**src/rtl/mips_defs.sv**
```systemverilog
// Shared MIPS system-control definitions: CP0 register indices, exception
// codes, the exception entry address, CP0 field positions and the
// exception/ERET state encoding.
package mips_defs;

    // CP0 register indices used by mfc0/mtc0
    localparam logic [4:0] REG_SR    = 5'd12;
    localparam logic [4:0] REG_CAUSE = 5'd13;
    localparam logic [4:0] REG_EPC   = 5'd14;
    localparam logic [4:0] REG_PRID  = 5'd15;

    // Exception codes reported by the pipeline (0 = none / interrupt)
    localparam logic [4:0] EXC_INT  = 5'd0;
    localparam logic [4:0] EXC_ADEL = 5'd4;
    localparam logic [4:0] EXC_ADES = 5'd5;
    localparam logic [4:0] EXC_RI   = 5'd10;
    localparam logic [4:0] EXC_OV   = 5'd12;

    // Exception entry address and default processor ID
    localparam logic [31:0] HANDLER_ADDR = 32'h0000_4180;
    localparam logic [31:0] PRID_DEFAULT = 32'h0000_2017;

    // Field bit positions inside SR and Cause
    localparam int unsigned SR_IE_BIT    = 0;
    localparam int unsigned SR_EXL_BIT   = 1;
    localparam int unsigned IM_LO        = 10;
    localparam int unsigned IM_HI        = 15;
    localparam int unsigned EXC_LO       = 2;
    localparam int unsigned EXC_HI       = 6;
    localparam int unsigned CAUSE_BD_BIT = 31;

    // Exception/ERET state; HANDLER is exactly SR.EXL = 1
    typedef enum logic {
        ST_NORMAL  = 1'b0,
        ST_HANDLER = 1'b1
    } exc_state_t;

endpackage

```
**src/rtl/cp0_if.sv**
```systemverilog
// Pipeline <-> CP0 bus. The pipeline (master) drives the M-stage register
// access, victim PC, exception code, eret and interrupt lines; CP0 (slave)
// returns read data, EPC, the redirect request, the handler address and
// its exception state for observation.
interface cp0_if;
    import mips_defs::*;

    logic [4:0]  RA;
    logic [4:0]  WA;
    logic [31:0] WD;
    logic        WE;
    logic [31:0] VPC;
    logic        BDIn;
    logic [4:0]  ExcCodeIn;
    logic        EXLClr;
    logic [5:0]  HWInt;
    logic [31:0] RD;
    logic [31:0] EPCOut;
    logic        IntReq;
    logic [31:0] HandlerPC;
    exc_state_t  DbgState;

    // Handshake: there is no valid/ready pair. IntReq is a combinational
    // level that is sampled by both CP0 and the pipeline at the same rising
    // edge; when high at that edge, the entry is taken and fetch redirects
    // to HandlerPC. mtc0 (WE) and eret (EXLClr) are single-cycle strobes.
    modport master (
        output RA, WA, WD, WE, VPC, BDIn, ExcCodeIn, EXLClr, HWInt,
        input  RD, EPCOut, IntReq, HandlerPC, DbgState
    );

    modport slave (
        input  RA, WA, WD, WE, VPC, BDIn, ExcCodeIn, EXLClr, HWInt,
        output RD, EPCOut, IntReq, HandlerPC, DbgState
    );

endinterface

```
**src/rtl/cp0.sv**
```systemverilog
// System-control coprocessor: SR, Cause, EPC, PRId. Arbitrates live hardware
// interrupts against M-stage synchronous exceptions and performs exception
// entry; executes mfc0/mtc0/eret in the M stage.
module cp0
    import mips_defs::*;
#(
    parameter logic [31:0] PRID    = PRID_DEFAULT,
    parameter logic [31:0] HANDLER = HANDLER_ADDR
) (
    input  logic  CLK,
    input  logic  RST,
    cp0_if.slave  io
);

    exc_state_t  state_q, state_d;
    logic [5:0]  im_q, im_d;
    logic        ie_q, ie_d;
    logic        bd_q, bd_d;
    logic [5:0]  ip_q, ip_d;
    logic [4:0]  exc_q, exc_d;
    logic [29:0] epc_q, epc_d;

    logic        exl;
    logic        int_pend;
    logic        exc_pend;
    logic        int_req;
    logic [31:0] vpc_adj;
    logic [31:0] rd;

    // Request arbitration, next-state computation and mfc0 read mux
    always_comb begin
        exl      = (state_q == ST_HANDLER);
        int_pend = (|(io.HWInt & im_q)) & ie_q & ~exl;
        exc_pend = (io.ExcCodeIn != EXC_INT) & ~exl;
        int_req  = int_pend | exc_pend;
        vpc_adj  = io.BDIn ? (io.VPC - 32'd4) : io.VPC;

        state_d = state_q;
        im_d    = im_q;
        ie_d    = ie_q;
        bd_d    = bd_q;
        exc_d   = exc_q;
        epc_d   = epc_q;
        ip_d    = io.HWInt;

        if (int_req) begin
            // Entry wins over any concurrent eret or mtc0
            state_d = ST_HANDLER;
            bd_d    = io.BDIn;
            exc_d   = int_pend ? EXC_INT : io.ExcCodeIn;
            epc_d   = vpc_adj[31:2];
        end else begin
            if (io.WE) begin
                case (io.WA)
                    REG_SR: begin
                        im_d    = io.WD[IM_HI:IM_LO];
                        ie_d    = io.WD[SR_IE_BIT];
                        state_d = io.WD[SR_EXL_BIT] ? ST_HANDLER : ST_NORMAL;
                    end
                    REG_EPC: epc_d = io.WD[31:2];
                    default: ;
                endcase
            end
            if (io.EXLClr) begin
                state_d = ST_NORMAL;
            end
        end

        rd = '0;
        case (io.RA)
            REG_SR: begin
                rd[IM_HI:IM_LO] = im_q;
                rd[SR_EXL_BIT]  = exl;
                rd[SR_IE_BIT]   = ie_q;
            end
            REG_CAUSE: begin
                rd[CAUSE_BD_BIT]  = bd_q;
                rd[IM_HI:IM_LO]   = ip_q;
                rd[EXC_HI:EXC_LO] = exc_q;
            end
            REG_EPC:  rd = {epc_q, 2'b00};
            REG_PRID: rd = PRID;
            default:  rd = '0;
        endcase
    end

    // CP0 register state, cleared asynchronously
    always_ff @(posedge CLK or posedge RST) begin
        if (RST) begin
            state_q <= ST_NORMAL;
            im_q    <= '0;
            ie_q    <= 1'b0;
            bd_q    <= 1'b0;
            ip_q    <= '0;
            exc_q   <= '0;
            epc_q   <= '0;
        end else begin
            state_q <= state_d;
            im_q    <= im_d;
            ie_q    <= ie_d;
            bd_q    <= bd_d;
            ip_q    <= ip_d;
            exc_q   <= exc_d;
            epc_q   <= epc_d;
        end
    end

    // EPC is word aligned, so the low bits of the adjusted PC are dropped
    logic unused_vpc_bits;
    assign unused_vpc_bits = ^vpc_adj[1:0];

    assign io.RD        = rd;
    assign io.EPCOut    = {epc_q, 2'b00};
    assign io.IntReq    = int_req;
    assign io.HandlerPC = HANDLER;
    assign io.DbgState  = state_q;

endmodule

```
**src/flat_wrapper.sv**
```systemverilog
// flat-port wrapper written by rule: the top's interface ports become plain ports
module cp0_flat import mips_defs::*;
#(
    parameter logic [31:0] PRID    = PRID_DEFAULT,
    parameter logic [31:0] HANDLER = HANDLER_ADDR
)
  (CLK, RST, io_RA, io_WA, io_WD, io_WE, io_VPC, io_BDIn, io_ExcCodeIn, io_EXLClr, io_HWInt, io_RD, io_EPCOut, io_IntReq, io_HandlerPC, io_DbgState);
  cp0_if io_i ();
  input  logic CLK;
  input  logic RST;
  input wire logic [$bits(io_i.RA)-1:0] io_RA;
  input wire logic [$bits(io_i.WA)-1:0] io_WA;
  input wire logic [$bits(io_i.WD)-1:0] io_WD;
  input wire logic [$bits(io_i.WE)-1:0] io_WE;
  input wire logic [$bits(io_i.VPC)-1:0] io_VPC;
  input wire logic [$bits(io_i.BDIn)-1:0] io_BDIn;
  input wire logic [$bits(io_i.ExcCodeIn)-1:0] io_ExcCodeIn;
  input wire logic [$bits(io_i.EXLClr)-1:0] io_EXLClr;
  input wire logic [$bits(io_i.HWInt)-1:0] io_HWInt;
  output wire logic [$bits(io_i.RD)-1:0] io_RD;
  output wire logic [$bits(io_i.EPCOut)-1:0] io_EPCOut;
  output wire logic [$bits(io_i.IntReq)-1:0] io_IntReq;
  output wire logic [$bits(io_i.HandlerPC)-1:0] io_HandlerPC;
  output wire logic [$bits(io_i.DbgState)-1:0] io_DbgState;
  assign io_i.RA = io_RA;
  assign io_i.WA = io_WA;
  assign io_i.WD = io_WD;
  assign io_i.WE = io_WE;
  assign io_i.VPC = io_VPC;
  assign io_i.BDIn = io_BDIn;
  assign io_i.ExcCodeIn = io_ExcCodeIn;
  assign io_i.EXLClr = io_EXLClr;
  assign io_i.HWInt = io_HWInt;
  assign io_RD = io_i.RD;
  assign io_EPCOut = io_i.EPCOut;
  assign io_IntReq = io_i.IntReq;
  assign io_HandlerPC = io_i.HandlerPC;
  assign io_DbgState = io_i.DbgState;
  cp0 #(.PRID(PRID), .HANDLER(HANDLER)) u_core (.CLK(CLK), .RST(RST), .io(io_i));
endmodule
```
**config.mk**
```make
export PLATFORM = asap7
export DESIGN_NAME = cp0_flat
export DESIGN_NICKNAME = d
export VERILOG_FILES = /design/src/rtl/mips_defs.sv /design/src/rtl/cp0_if.sv /design/src/rtl/cp0.sv /design/src/flat_wrapper.sv
export SDC_FILE = /design/constraint.sdc
export NUM_CORES = 1
export LEC_CHECK = 0
export ABC_AREA = 1
export BUFFER_PORTS_ARGS = -buffer_cell BUFx2_ASAP7_75t_R
export CORE_AREA = 2.5 2.5 17.2 11.6
export CORNER = BC
export CTS_CLUSTER_DIAMETER = 20
export DETAILED_ROUTE_END_ITERATION = 10
export DIE_AREA = 0 0 19.7 14.1
export PLACE_DENSITY_LB_ADDON = 0.2
export RECOVER_POWER = 25
export SYNTH_ARGS = -nofsm -noshare
export SYNTH_HDL_FRONTEND = slang
export SYNTH_SLANG_ARGS = --single-unit
```
**constraint.sdc**
```tcl
# times in ps, capacitances in fF
create_clock -name CLK -period 240 [get_ports CLK]
set_clock_uncertainty 5 [all_clocks]
set_input_delay 60 -clock CLK [delete_from_list [all_inputs] [get_ports CLK]]
set_output_delay 60 -clock CLK [all_outputs]
set_load 3 [all_outputs]
```
== After elaboration in Yosys (flattened, before gate mapping) ==
Cells that the tools add are included.

* Muxes and demuxes: 16
* Bitwise gates (word level): 7
* Equal/unequal tests: 6
* Add/sub/neg operators: 1
* Reductions and logical operators: 9

{| class="wikitable"
|+ Operators with widths
! kind !! number
|-
| two-way mux 30 bit || 3
|-
| two-way mux 32 bit || 1
|-
| subtractor 32 x 3 -> 32 bit (second input constant) || 1
|-
| equality test 5 x 4 -> 1 bit (second input constant) || 6
|-
| case mux 6 bit (4 select lines) || 1
|-
| two-way mux 15 bit || 1
|-
| case mux 5 bit (3 select lines) || 1
|-
| AND 6 bit || 1
|-
| nonzero test 3 bit || 2
|-
| OR reduction 6 bit || 1
|-
| two-way mux 1 bit || 5
|-
| two-way mux 5 bit || 1
|-
| nonzero test 5 bit || 1
|-
| case mux 2 bit (2 select lines) || 1
|-
| AND reduction 2 bit || 2
|-
| nonzero test 2 bit || 2
|-
| AND 1 bit || 3
|-
| two-way mux 3 bit || 1
|-
| AND reduction 3 bit || 1
|-
| inverter 1 bit || 2
|-
| case mux 1 bit (2 select lines) || 1
|-
| OR 1 bit || 1
|}

* Word-level logic and storage cells: 46
* Register bits: 50

== Depth between registers and ports, before layout ==
Gate-level depths: netlist of run 1.

* Depth in word-level cells: 7
* Depth in mapped cells: 10
* Depth with buffers taken out: 9

== Worst setup path before layout of run 1 ==
OpenSTA, ideal clock, no wires.

* Path type: input-to-output
* From: input port io_RA[4]
* To: output port io_RD[13]
* Data required time: 175.0 ps
* Arrival: 164.5 ps
* Stages on the path: 6
* Buffers on the path: 0
* Path slack: 10.5 ps
* Path through: INVx1 AND4x1 NAND2x1 NOR2x1 AO21x1 OR2x2

* Longest elaborated chain between the ends: 2

{| class="wikitable"
|+ Ends and longest elaborated chain
! element !! RTL line !! text
|-
| start, declared || flat_wrapper.sv:11 || <nowiki>input wire logic [$bits(io_i.RA)-1:0] io_RA;</nowiki>
|-
| equality test 5 x 4 -> 1 bit || cp0.sv:70 || <nowiki>case (io.RA)</nowiki>
|-
| case mux 6 bit (4 select lines) * || cp0.sv:70 ||
|-
| end, declared || flat_wrapper.sv:20 || <nowiki>output wire logic [$bits(io_i.RD)-1:0] io_RD;</nowiki>
|}

Mark *: on every way between the ends. The rest lies on a longest branch, timed or not.

== Worst setup path in the final report of run 1 ==
Same ends and word-level chain as after synthesis.

==> impl_results.md, run 1 <==
* Detailed Routing Iterations Pass 1 at 3
* Post-route insts no fill at between 800 and 900
* Clock slew at reported path FFs at about 23 ps
* H-tree Lvls at 2
* Outcome: finished, violations left
* Comb power frac at 0.632
* Synth Flop Type: DFFASRHQNx1
* I/O pin count at 188
* Clock insertion delay at the later pin of the skew report at ~45 ps
* DP HPWL at ~1600 um
* Failing checks: negative setup slack
* Seq pwr share at 0.271
* Setup crit end kind: output port
* DR iter-0 viols at ~140
* Data required time of the critical path at about 180 ps
* Period utilization at 1.033
* WL per Instance at 2.348 um
* Most common cell after layout, fill and taps aside: BUFx2
* RSZ-0062 raised after global routing: true
* DIE AREA at 277.8 um^2
* Share of cells above drive strength 1 at 0.3798
* Final Hold Viols at 0
* Slew Limit Fails at 0
* Total GRT Usage at 0.08012
* Die height at around 14 um
* Fin area at between 80 and 90 um^2
* DRC errors left at 0
* Crit path launch: io_RA[4]
* Starting density of the core at 0.5195
* Max clock buf depth at 2
* Clock sinks at 50
* CP max FO at 7
* Worst vdd ir at 0.009802 V
* Synth Register Bits at 50
* Vias in the first global route at 4829
* Port bufs at ~150
* Clock Power Share at 0.097
* TritonCTS clock tree: built
* Reg2reg path depth at 8
* Vias/cell at 6.479
* Reg2Reg Setup Slack at approximately 18 ps
* Synthesized instance count at around 540
* Peak Freq at between 4000 and 5000 MHz
* CP endpoint: io_RD[13]
* Utilization after layout at 0.6546
* Worst slew pin tran at roughly 170 ps
* Core area at between 100 and 150 um^2
* Clock Tree Root: BUFx4
* Leak at about 0.045 uW
* Cell Area, Synth at 65.68 um^2
* GP Congestion at 0.5716
* Ant diodes at 0
* Ys Warns at 1
* Startpoint Class: input port
* CTS Buf Count at 5
* Global-route wire length before repair at ~2800 um
* Hold Path Class: input port to flop
* Via count at between 5000 and 6000
* Hold buffer count at CTS at 0
* Final setup violation count at 6
* Cell Rows at 32
* Setup CP Type: input port to output port
* Setup ws final at -7.926 ps
* Layout Nets at around 840
* Reg-to-Reg Start: u_core.im_q[3]
* R2R Path End: u_core.epc_q[17]
* Avg Cell Area, Syn at 0.1228 um^2
* Post-synth cell types at 40
* Register area share after synthesis at 0.2886
* Critical Path AT at ~180 ps
* Largest net degree at the start of global routing at ~50
* Die X at approximately 20 um
* Overall routed net length at 1918 um
* Placed Cells at about 800
* Sw Share at 0.4812
* Fin crit period at about 250 ps
* Slew headroom at 0.4552
* Power per cell area at between 20000 and 30000 nW/um^2
* PnR Total Power at approximately 2100 uW
* Dpl cell area at ~79 um^2
* FFs w/ async S/R, synth at 1.000
* Max cap viols at 0
* Most frequent cells in the layout: BUFx2 (135), INVx1 (80), NOR2x1 (62)
* Post-route ant nets at 0
* Total grt overflow at 0
* Layout area overhead at 26.02%
* Cell-internal power at roughly 1100 uW
* Net Switching at slightly above 1000 uW
sequential cells by signal, summed over array words and instances, names as in the netlist:
register / cells
u_core.ie_q: 1
u_core.ip_q: 6
u_core.im_q: 6
u_core.epc_q: 30
u_core.bd_q: 1
u_core.io.DbgState: 1
u_core.exc_q: 5
metal layers:
metal	share of wire	track usage	up-vias	wire length (um)
M7	0	0	-	0
M3	0.38	0.1259	422	725
M6	0	0	0	0
M2	0.37	0.1808	2757	717
M1	-	-	1999	-
M4	0.15	0.05052	113	297
M5	0.093	0.04101	2	178
cells in the mapped netlist (2+ instances only):
library cell | instances | share of area
AND2x2 | 24 | 0.032
AND3x1 | 10 | 0.013
AND4x1 | 2 | 0.0031
AND5x1 | 2 | 0.0036
AO21x1 | 14 | 0.019
AO221x1 | 7 | 0.016
AO32x1 | 4 | 0.0071
AOI21x1 | 30 | 0.053
AOI22x1 | 2 | 0.0044
BUFx12f | 3 | 0.012
BUFx2 | 40 | 0.044
BUFx3 | 6 | 0.0080
BUFx6f | 2 | 0.0044
DFFASRHQNx1 | 50 | 0.29
INVx1 | 83 | 0.055
INVx2 | 6 | 0.0053
INVx4 | 2 | 0.0027
NAND2x1 | 51 | 0.068
NAND2x2 | 26 | 0.058
NAND3x1 | 14 | 0.034
NOR2x1 | 64 | 0.085
NOR2x2 | 2 | 0.0044
NOR3x1 | 7 | 0.017
OA21x2 | 10 | 0.016
OAI21x1 | 45 | 0.080
OAI22x1 | 4 | 0.0089
OR2x2 | 2 | 0.0027
XNOR2x2 | 6 | 0.015
XOR2x2 | 6 | 0.015
per-stage QoR:
| stage | hold WS [ps] | TNS (ps) | setup WS [ps] |
|---|---|---|---|
| floorplan | 32.15 | 0 | 10.49 |
| global placement | 33.65 | -279.3 | -20.34 |
| detailed placement | 34.70 | -318.4 | -20.33 |
| CTS | 7.319 | -8.717 | -8.717 |
| global route | 6.088 | -43.23 | -12.29 |
| finish | 7.755 | -17.61 | -7.926 |
timing repair:
action | in CTS | in global routing
setup endpoints to repair | 32 | 29
pin swaps | 6 | 5
gates cloned | 1 | 2
gates resized for setup | 22 | 22
setup buffers | 3 | 5
kinds of logic (layout without fill, tap and decap cells):
| family | Yosys count | in the layout | share of synthesized area |
|---|---|---|---|
| and+or+nand+nor | 206 | 206 | 0.3279 |
| DFF | 50 | 50 | 0.2886 |
| buffers and inverters | 144 | 280 | 0.1372 |
| AOI/OAI and AO/OA | 120 | 120 | 0.2131 |
| xor gates and xnor gates | 13 | 13 | 0.03196 |
| other | 2 | 84 | 0.001332 |
power by group through the flow:
stage                     Sequential, uW  Combinational, uW  Clock, uW
final                                569               1320        202
after CTS                            569               1310        203
after global routing                 576               1390        211
after detailed placement             578               1290          0
after floorplan                      572               1070          0
after global placement               577               1280          0
final cells by class:
cell class,instances,area [um^2]
Clock inverter,1,0.1021
Multi-Input combinational cell,339,38.17
Tap cell,64,1.866
Fill cell,720,43.67
Timing Repair Buffer,179,14.59
Clock buffer,7,0.8602
Sequential cell,50,18.95
Inverter,93,4.549
Tie cell,84,3.674
how the worst min path moves through the flow:
stage | from | endpoint | slack (ps) | cells past startpoint
after global placement | u_core.epc_q[3] | u_core.epc_q[3] | 34 | 1
final | io_HWInt[2] | u_core.ip_q[2] | 8 | 1
after detailed placement | u_core.epc_q[16] | u_core.epc_q[16] | 35 | 1
after floorplan | u_core.epc_q[3] | u_core.epc_q[3] | 32 | 1
after CTS | io_HWInt[2] | u_core.ip_q[2] | 7 | 1
after global routing | io_HWInt[2] | u_core.ip_q[2] | 6 | 1
worst max-delay path, stage by stage:
cell     delay (ps)
BUFx6f           10
INVx3             5
AND4x2           31
NAND2x1          10
BUFx6f           16
NOR2x2            7
AO21x1           11
OR2x2            14
BUFx6f           12
No activity file was read; power rests on OpenSTA's default activity.
==> run 2: changes to the inputs <==
==> constraint.sdc (replaced) <==
# times in ps, capacitances in fF
create_clock -name CLK -period 230 [get_ports CLK]
set_clock_uncertainty 5 [all_clocks]
set_input_delay 57.5 -clock CLK [delete_from_list [all_inputs] [get_ports CLK]]
set_output_delay 57.5 -clock CLK [all_outputs]
set_load 3 [all_outputs]
==> impl_results.md, run 2 (synthesis gave the netlist of run 1 again) <==
* Period utilization at 1.069
* Failing checks: negative setup slack
* H-tree Lvls at 2 (unchanged)
* Port bufs at 151 (unchanged)
* Detailed Routing Iterations Pass 1 at 3 (unchanged)
* DR iter-0 viols at 62 (-56%)
* Die height at 14.10 um (unchanged)
* Setup CP Type: input port to output port
* RSZ-0062 raised after global routing: true
* Max cap viols at 0 (unchanged)
* TritonCTS clock tree: built
* Clock sinks at 50 (unchanged)
* Largest net degree at the start of global routing at 51 (unchanged)
* Share of cells above drive strength 1 at 0.3855 (+0.005712)
* Most common cell after layout, fill and taps aside: BUFx2
* Outcome: finished, violations left
* WHS Path Cells at 1 (unchanged)
* Clock slew at reported path FFs at 22 ps (about the same)
* Power per cell area at 25890 nW/um^2 (+2.3%)
* Leak at 0.04811 uW (+6.9%)
* Worst vdd ir at 0.01039 V (+6.0%)
* Post-route ant nets at 0 (unchanged)
* Overall routed net length at 1953 um (+1.8%)
* Final Hold Viols at 0 (unchanged)
* Placed Cells at 800 (+0.25%)
* DP HPWL at 1628 um (-0.34%)
* Max clock buf depth at 2 (unchanged)
* Starting density of the core at 0.5195 (unchanged)
* Cell Rows at 32 (unchanged)
* DRC errors left at 0 (unchanged)
* Vias/cell at 6.441 (-0.59%)
* CTS Buf Count at 5 (unchanged)
* Total grt overflow at 0 (unchanged)
* Register with the most flip-flops: u_core.epc_q
* Peak Freq at between 4000 and 5000 MHz
* Hold path start: io_HWInt[2]
* Total GRT Usage at 0.08109 (+0.0009757)
* Data required time of the critical path at 168 ps (-7 ps)
* I/O pin count at 188 (unchanged)
* Hold buffer count at CTS at 0 (unchanged)
* Startpoint Class: input port
* Worst slew pin tran at 190.6 ps (+16.22 ps)
* Vias in the first global route at 4989 (+3.3%)
* Final setup violation count at 31 (+25)
* Slew Limit Fails at 0 (unchanged)
* Fillers at 733 (+1.8%)
* GP Congestion at 0.5699 (-0.30%)
* Die X at 19.70 um (unchanged)
* Layout area overhead at 29.08%
* Clock insertion delay at the later pin of the skew report at 45 ps (about the same)
* Reg-to-Reg Start: u_core.io.DbgState
* Top Registers: u_core.epc_q: 30 flops, u_core.im_q: 6 flops, u_core.ip_q: 6 flops
* Global-route wire length before repair at 2812 um (+1.5%)
* Setup crit end kind: output port
* Ant diodes at 0 (unchanged)
* PnR Total Power at 2195 uW (+4.8%)
* WL per Instance at 2.370 um (+0.96%)
* Slew headroom at 0.4045 (-0.05070)
* Setup slack at placement at -25.88 ps (-5.550 ps)
* Critical Path AT at 183 ps (about the same)
* Via count at 5307 (+0.26%)
* Core area at 126.4 um^2 (unchanged)
* Post-route insts no fill at 824 (+0.86%)
* Hold Path Class: input port to flop
* CP max FO at 6 (-1)
* Crit path launch: io_RA[1]
* Clock Tree Root: BUFx4
* Reg2reg path depth at 8 (unchanged)
* Fin crit period at roughly 250 ps
* Layout Nets at 849 (+0.83%)
* Setup ws final at -15.87 ps (-7.942 ps)
* Most frequent cells in the layout: BUFx2 (115), INVx1 (80), NOR2x1 (62)
* DIE AREA at 277.8 um^2 (unchanged)
* Max reg flops at 30 (unchanged)
==> run 2: changes by cell type in the layout (fill, tap and decap cells not counted) <==
cell and change:
AND2x4 +1, BUFx2 -20, BUFx6f +18, AND2x2 -1, BUFx3 +9
==> run 2: cell type report <==
| type | count | area, um^2 | area share |
|---|---|---|---|
| clock buffer | 7 | 0.8602 | 0.01015 |
| clock inverter | 1 | 0.1021 | 0.001204 |
| inverter | 93 | 4.549 | 0.05365 |
| multi-input combinational | 339 | 38.23 | 0.4509 |
| sequential | 50 | 18.95 | 0.2236 |
| tap | 64 | 1.866 | 0.02201 |
| tie | 84 | 3.674 | 0.04334 |
| timing repair buffer | 186 | 16.55 | 0.1952 |
==> run 2: stage by stage <==
step / util / hold WS (ps) / setup TNS (ps) / instance area (um^2)
2_1_floorplan: - / 32.15 / 0 / 69.27
3_3_place_gp: 0.6285 / 34.63 / -448.6 / 79.46
3_5_place_dp: 0.6285 / 33.84 / -455.7 / 79.46
4_1_cts: 0.6529 / 4.700 / -61.61 / 82.55
5_1_grt: 0.6705 / 3.626 / -324.7 / 84.78
6_report: 0.6705 / 4.801 / -222.0 / 84.78
==> run 2: repair_timing <==
| action | in CTS | in global routing |
|---|---|---|
| endpoints found under the setup margin | 33 | 33 |
| pin swaps | 7 | 7 |
| gates resized for setup | 46 | 42 |
| setup buffers | 6 | 6 |
| cloned | 3 | 1 |
==> run 2: path summary, 6_finish.rpt <==
kind / to / slack [ps]
max reg2reg: u_core.epc_q[19] / 14
min: u_core.ip_q[2] / 5
max in group asynchronous: u_core.im_q[3] / 121
max: io_RD[13] / -16
min reg2reg: u_core.epc_q[3] / 34
min in group asynchronous: u_core.exc_q[3] / 51
==> run 2: worst max-delay path: stages <==
cell     delay, ps
BUFx2           14
INVx1           18
NAND2x1         18
BUFx6f          18
NOR2x2           7
AO21x1          16
OR2x2           17
BUFx6f          13
==> run 2: layer usage <==
metal  up-vias  part of all wire  global-route usage  wire length [um]
M7           -                 0                   0                 0
M6           0                 0                   0                 0
M5           0             0.090             0.04351               175
M4         104              0.14             0.04871               281
M3         394              0.39              0.1309               766
M2        2796              0.37              0.1795               730
M1        2013                 -                   -                 -
==> run 2: where the power goes <==
group	switching (uW)	internal [uW]	total [uW]
sequential	62.1	532	594
combinational	878	513	1390
clock	115	95.3	210
==> run 3: changes to the inputs <==
--- a/config.mk
+++ b/config.mk
@@ -7,11 +7,13 @@
 export LEC_CHECK = 0
 export ABC_AREA = 1
 export BUFFER_PORTS_ARGS = -buffer_cell BUFx2_ASAP7_75t_R
-export CORE_AREA = 2.5 2.5 17.2 11.6
+export CELL_PAD_IN_SITES_DETAIL_PLACEMENT = 2
+export CELL_PAD_IN_SITES_GLOBAL_PLACEMENT = 2
+export CORE_AREA = 2.5 2.5 21.4 14.1
 export CORNER = BC
 export CTS_CLUSTER_DIAMETER = 20
 export DETAILED_ROUTE_END_ITERATION = 10
-export DIE_AREA = 0 0 19.7 14.1
+export DIE_AREA = 0 0 23.9 16.6
 export PLACE_DENSITY_LB_ADDON = 0.2
 export RECOVER_POWER = 25
 export SYNTH_ARGS = -nofsm -noshare
==> constraint.sdc (replaced) <==
# times in ps, capacitances in fF
create_clock -name CLK -period 230 [get_ports CLK]
set_clock_uncertainty 5 [all_clocks]
set_input_delay 46 -clock CLK [delete_from_list [all_inputs] [get_ports CLK]]
set_output_delay 46 -clock CLK [all_outputs]
set_load 3 [all_outputs]
==> impl_results.md, run 3 (synthesis gave the netlist of run 1 again) <==
* Starting density of the core at 0.3073 (-0.2121)
* Leak at 0.04405 uW (-8.4%)
* CP max FO at 3 (-3)
* Period utilization at 0.9771 (-0.09190)
* H-tree Lvls at 2 (unchanged)
* Startpoint Class: flop
* Total grt overflow at 0 (unchanged)
* Slew headroom at 0.3877 (-0.01684)
* I/O pin count at 188 (unchanged)
* Core area at 213.7 um^2 (+69%)
* Most frequent CP cell: NAND2x2
* Share of cells above drive strength 1 at 0.3757 (-0.009865)
* Post-route ant nets at 0 (unchanged)
* Critical Path AT at 174 ps (-10 ps)
* Data required time of the critical path at 179 ps (+11 ps)
* Sw Share at 0.4760 (-0.004813)
* Worst vdd ir at 0.006001 V (-42%)
* Net Switching at 1079 uW (+2.2%)
* Layout area overhead at 26.08%
* Hold Path Class: input port to flop
* DIE AREA at 396.7 um^2 (+43%)
* RSZ-0062 raised after global routing: true
* DR iter-0 viols at 80 (+29%)
* WL per Instance at 2.705 um (+14%)
* Slew Limit Fails at 0 (unchanged)
* Cell Rows at 42 (+31%)
* Max cap viols at 0 (unchanged)
* GP Congestion at 0.5485 (-3.8%)
* Final hold slack at 4.007 ps (-0.7942 ps)
* Fin crit period at 224.7 ps (-21.14 ps)
* Clock sinks at 50 (unchanged)
* Largest net degree at the start of global routing at 51 (unchanged)
* Vias/cell at 6.377 (-0.98%)
* Setup CP Type: flop to output port
* Clock Tree Root: BUFx4
* Seq pwr share at 0.262 (-0.008)
* Peak Freq at 4450 MHz (+9.4%)
* Setup crit end kind: output port
* Cell-internal power at 1188 uW (+4.2%)
* Clock insertion delay at the later pin of the skew report at 46 ps (about the same)
* Register with the most flip-flops: u_core.epc_q
* Port bufs at 151 (unchanged)
* Max reg flops at 30 (unchanged)
* Layout Nets at 845 (-0.47%)
* Utilization after layout at 0.3875 (-0.2830)
* Final setup violation count at 0 (-100%)
* CTS Buf Count at 5 (unchanged)
* Top Registers: u_core.epc_q: 30 flops, u_core.im_q: 6 flops, u_core.ip_q: 6 flops
* Fin area at 82.81 um^2 (-2.3%)
* Global-route wire length before repair at 3257 um (+16%)
* Vias in the first global route at 5255 (+5.3%)
* Worst slew pin tran at 195.9 ps (+5.387 ps)
* Ant diodes at 0 (unchanged)
* DRC errors left at 0 (unchanged)
* Die X at 23.90 um (+21%)
* DP HPWL at 1956 um (+20%)
* Final Hold Viols at 0 (unchanged)
* Die height at 16.60 um (+18%)
* Comb power frac at 0.645 (+0.011)
* Most common cell after layout, fill and taps aside: BUFx2
* Total GRT Usage at 0.06746 (-0.01363)
* CP peak stage delay at 45 ps (+27 ps)
* Power per cell area at 27370 nW/um^2 (+5.7%)
* Detailed Routing Iterations Pass 1 at 4 (+1)
* CP max-delay cell: DFFASRHQNx1
* Via count at 5357 (+0.94%)
* Clock Power Share at 0.094 (-0.002)
* Most frequent cells in the layout: BUFx2 (156), INVx1 (80), NOR2x1 (64)
* Outcome: complete, no violations
* Clock slew at reported path FFs at 24 ps (+2 ps)
* TritonCTS clock tree: built
* Max clock buf depth at 2 (unchanged)
* Dpl cell area at 80.10 um^2 (+0.81%)
* Crit path cell chain: INVx2, NAND2x2, NAND3x1, OAI21x1, NAND2x2, BUFx6f
* Overall routed net length at 2272 um (+16%)
## run 3: cell count changes in the layout (fill, tap and decap cells not counted), sizes merged
cell / delta
BUF: -4
## run 3: layout make-up
type | instances | area, um^2
Timing Repair Buffer | 182 | 14.52
Sequential cell | 50 | 18.95
Tap cell | 84 | 2.449
Inverter | 93 | 4.564
Fill cell | 1427 | 130.9
Clock buffer | 7 | 0.8602
Tie cell | 84 | 3.674
Multi-Input combinational cell | 339 | 37.69
Clock inverter | 1 | 0.1021
## run 3: what timing repair did
action,4_1_cts,5_1_grt
hold buffers,6,0
hold endpoints to repair,6,0
pin swaps,4,9
gates resized for setup,4,5
cloned,0,1
setup buffers,5,4
endpoints found under the setup margin,1,5
## run 3: path summary, 6_finish.rpt
check,startpoint,endpoint,slack (ps),depth (start not counted)
max in group asynchronous,RST,u_core.epc_q[10],134,3
min,io_HWInt[2],u_core.ip_q[2],4,2
min in group asynchronous,RST,u_core.exc_q[2],41,3
min reg2reg,u_core.epc_q[3],u_core.epc_q[3],35,1
max,u_core.im_q[1],io_IntReq,5,6
max reg2reg,u_core.im_q[3],u_core.im_q[0],7,10
## run 3: power by group through the flow
stage / combinational [uW] / clock [uW] / sequential (uW)
global route: 1550 / 226 / 601
CTS: 1440 / 217 / 593
finish: 1460 / 213 / 593
detailed placement: 1410 / 0 / 603
global placement: 1390 / 0 / 602
floorplan: 1110 / 0 / 596
## run 3: layer usage
layer / wire (um) / track usage / vias to the layer above
M7: 0 / 0 / -
M6: 0 / 0 / 0
M5: 249 / 0.04380 / 4
M4: 222 / 0.03465 / 153
M3: 843 / 0.1063 / 287
M2: 955 / 0.1513 / 2909
M1: - / - / 2004
## run 3: per-stage QoR
step                      setup TNS (ps)  setup WS (ps)  power (uW)  std cells
after floorplan                        0          28.49        1708        617
after global placement                 0          5.504        1992        816
after detailed placement               0          3.991        2009        816
after CTS                        -0.2961        -0.2961        2247        835
after global routing              -4.415         -3.658        2375        840
final                                  0          5.269        2266        840
## run 3: critical path, delay by kind of cell (launching register included)
kind | cells | cell delay (ps)
buffers and inverters | 2 | 27
AND/OR/NAND/NOR | 3 | 38
flip-flops | 1 | 45
AO/OA/AOI/OAI | 1 | 15
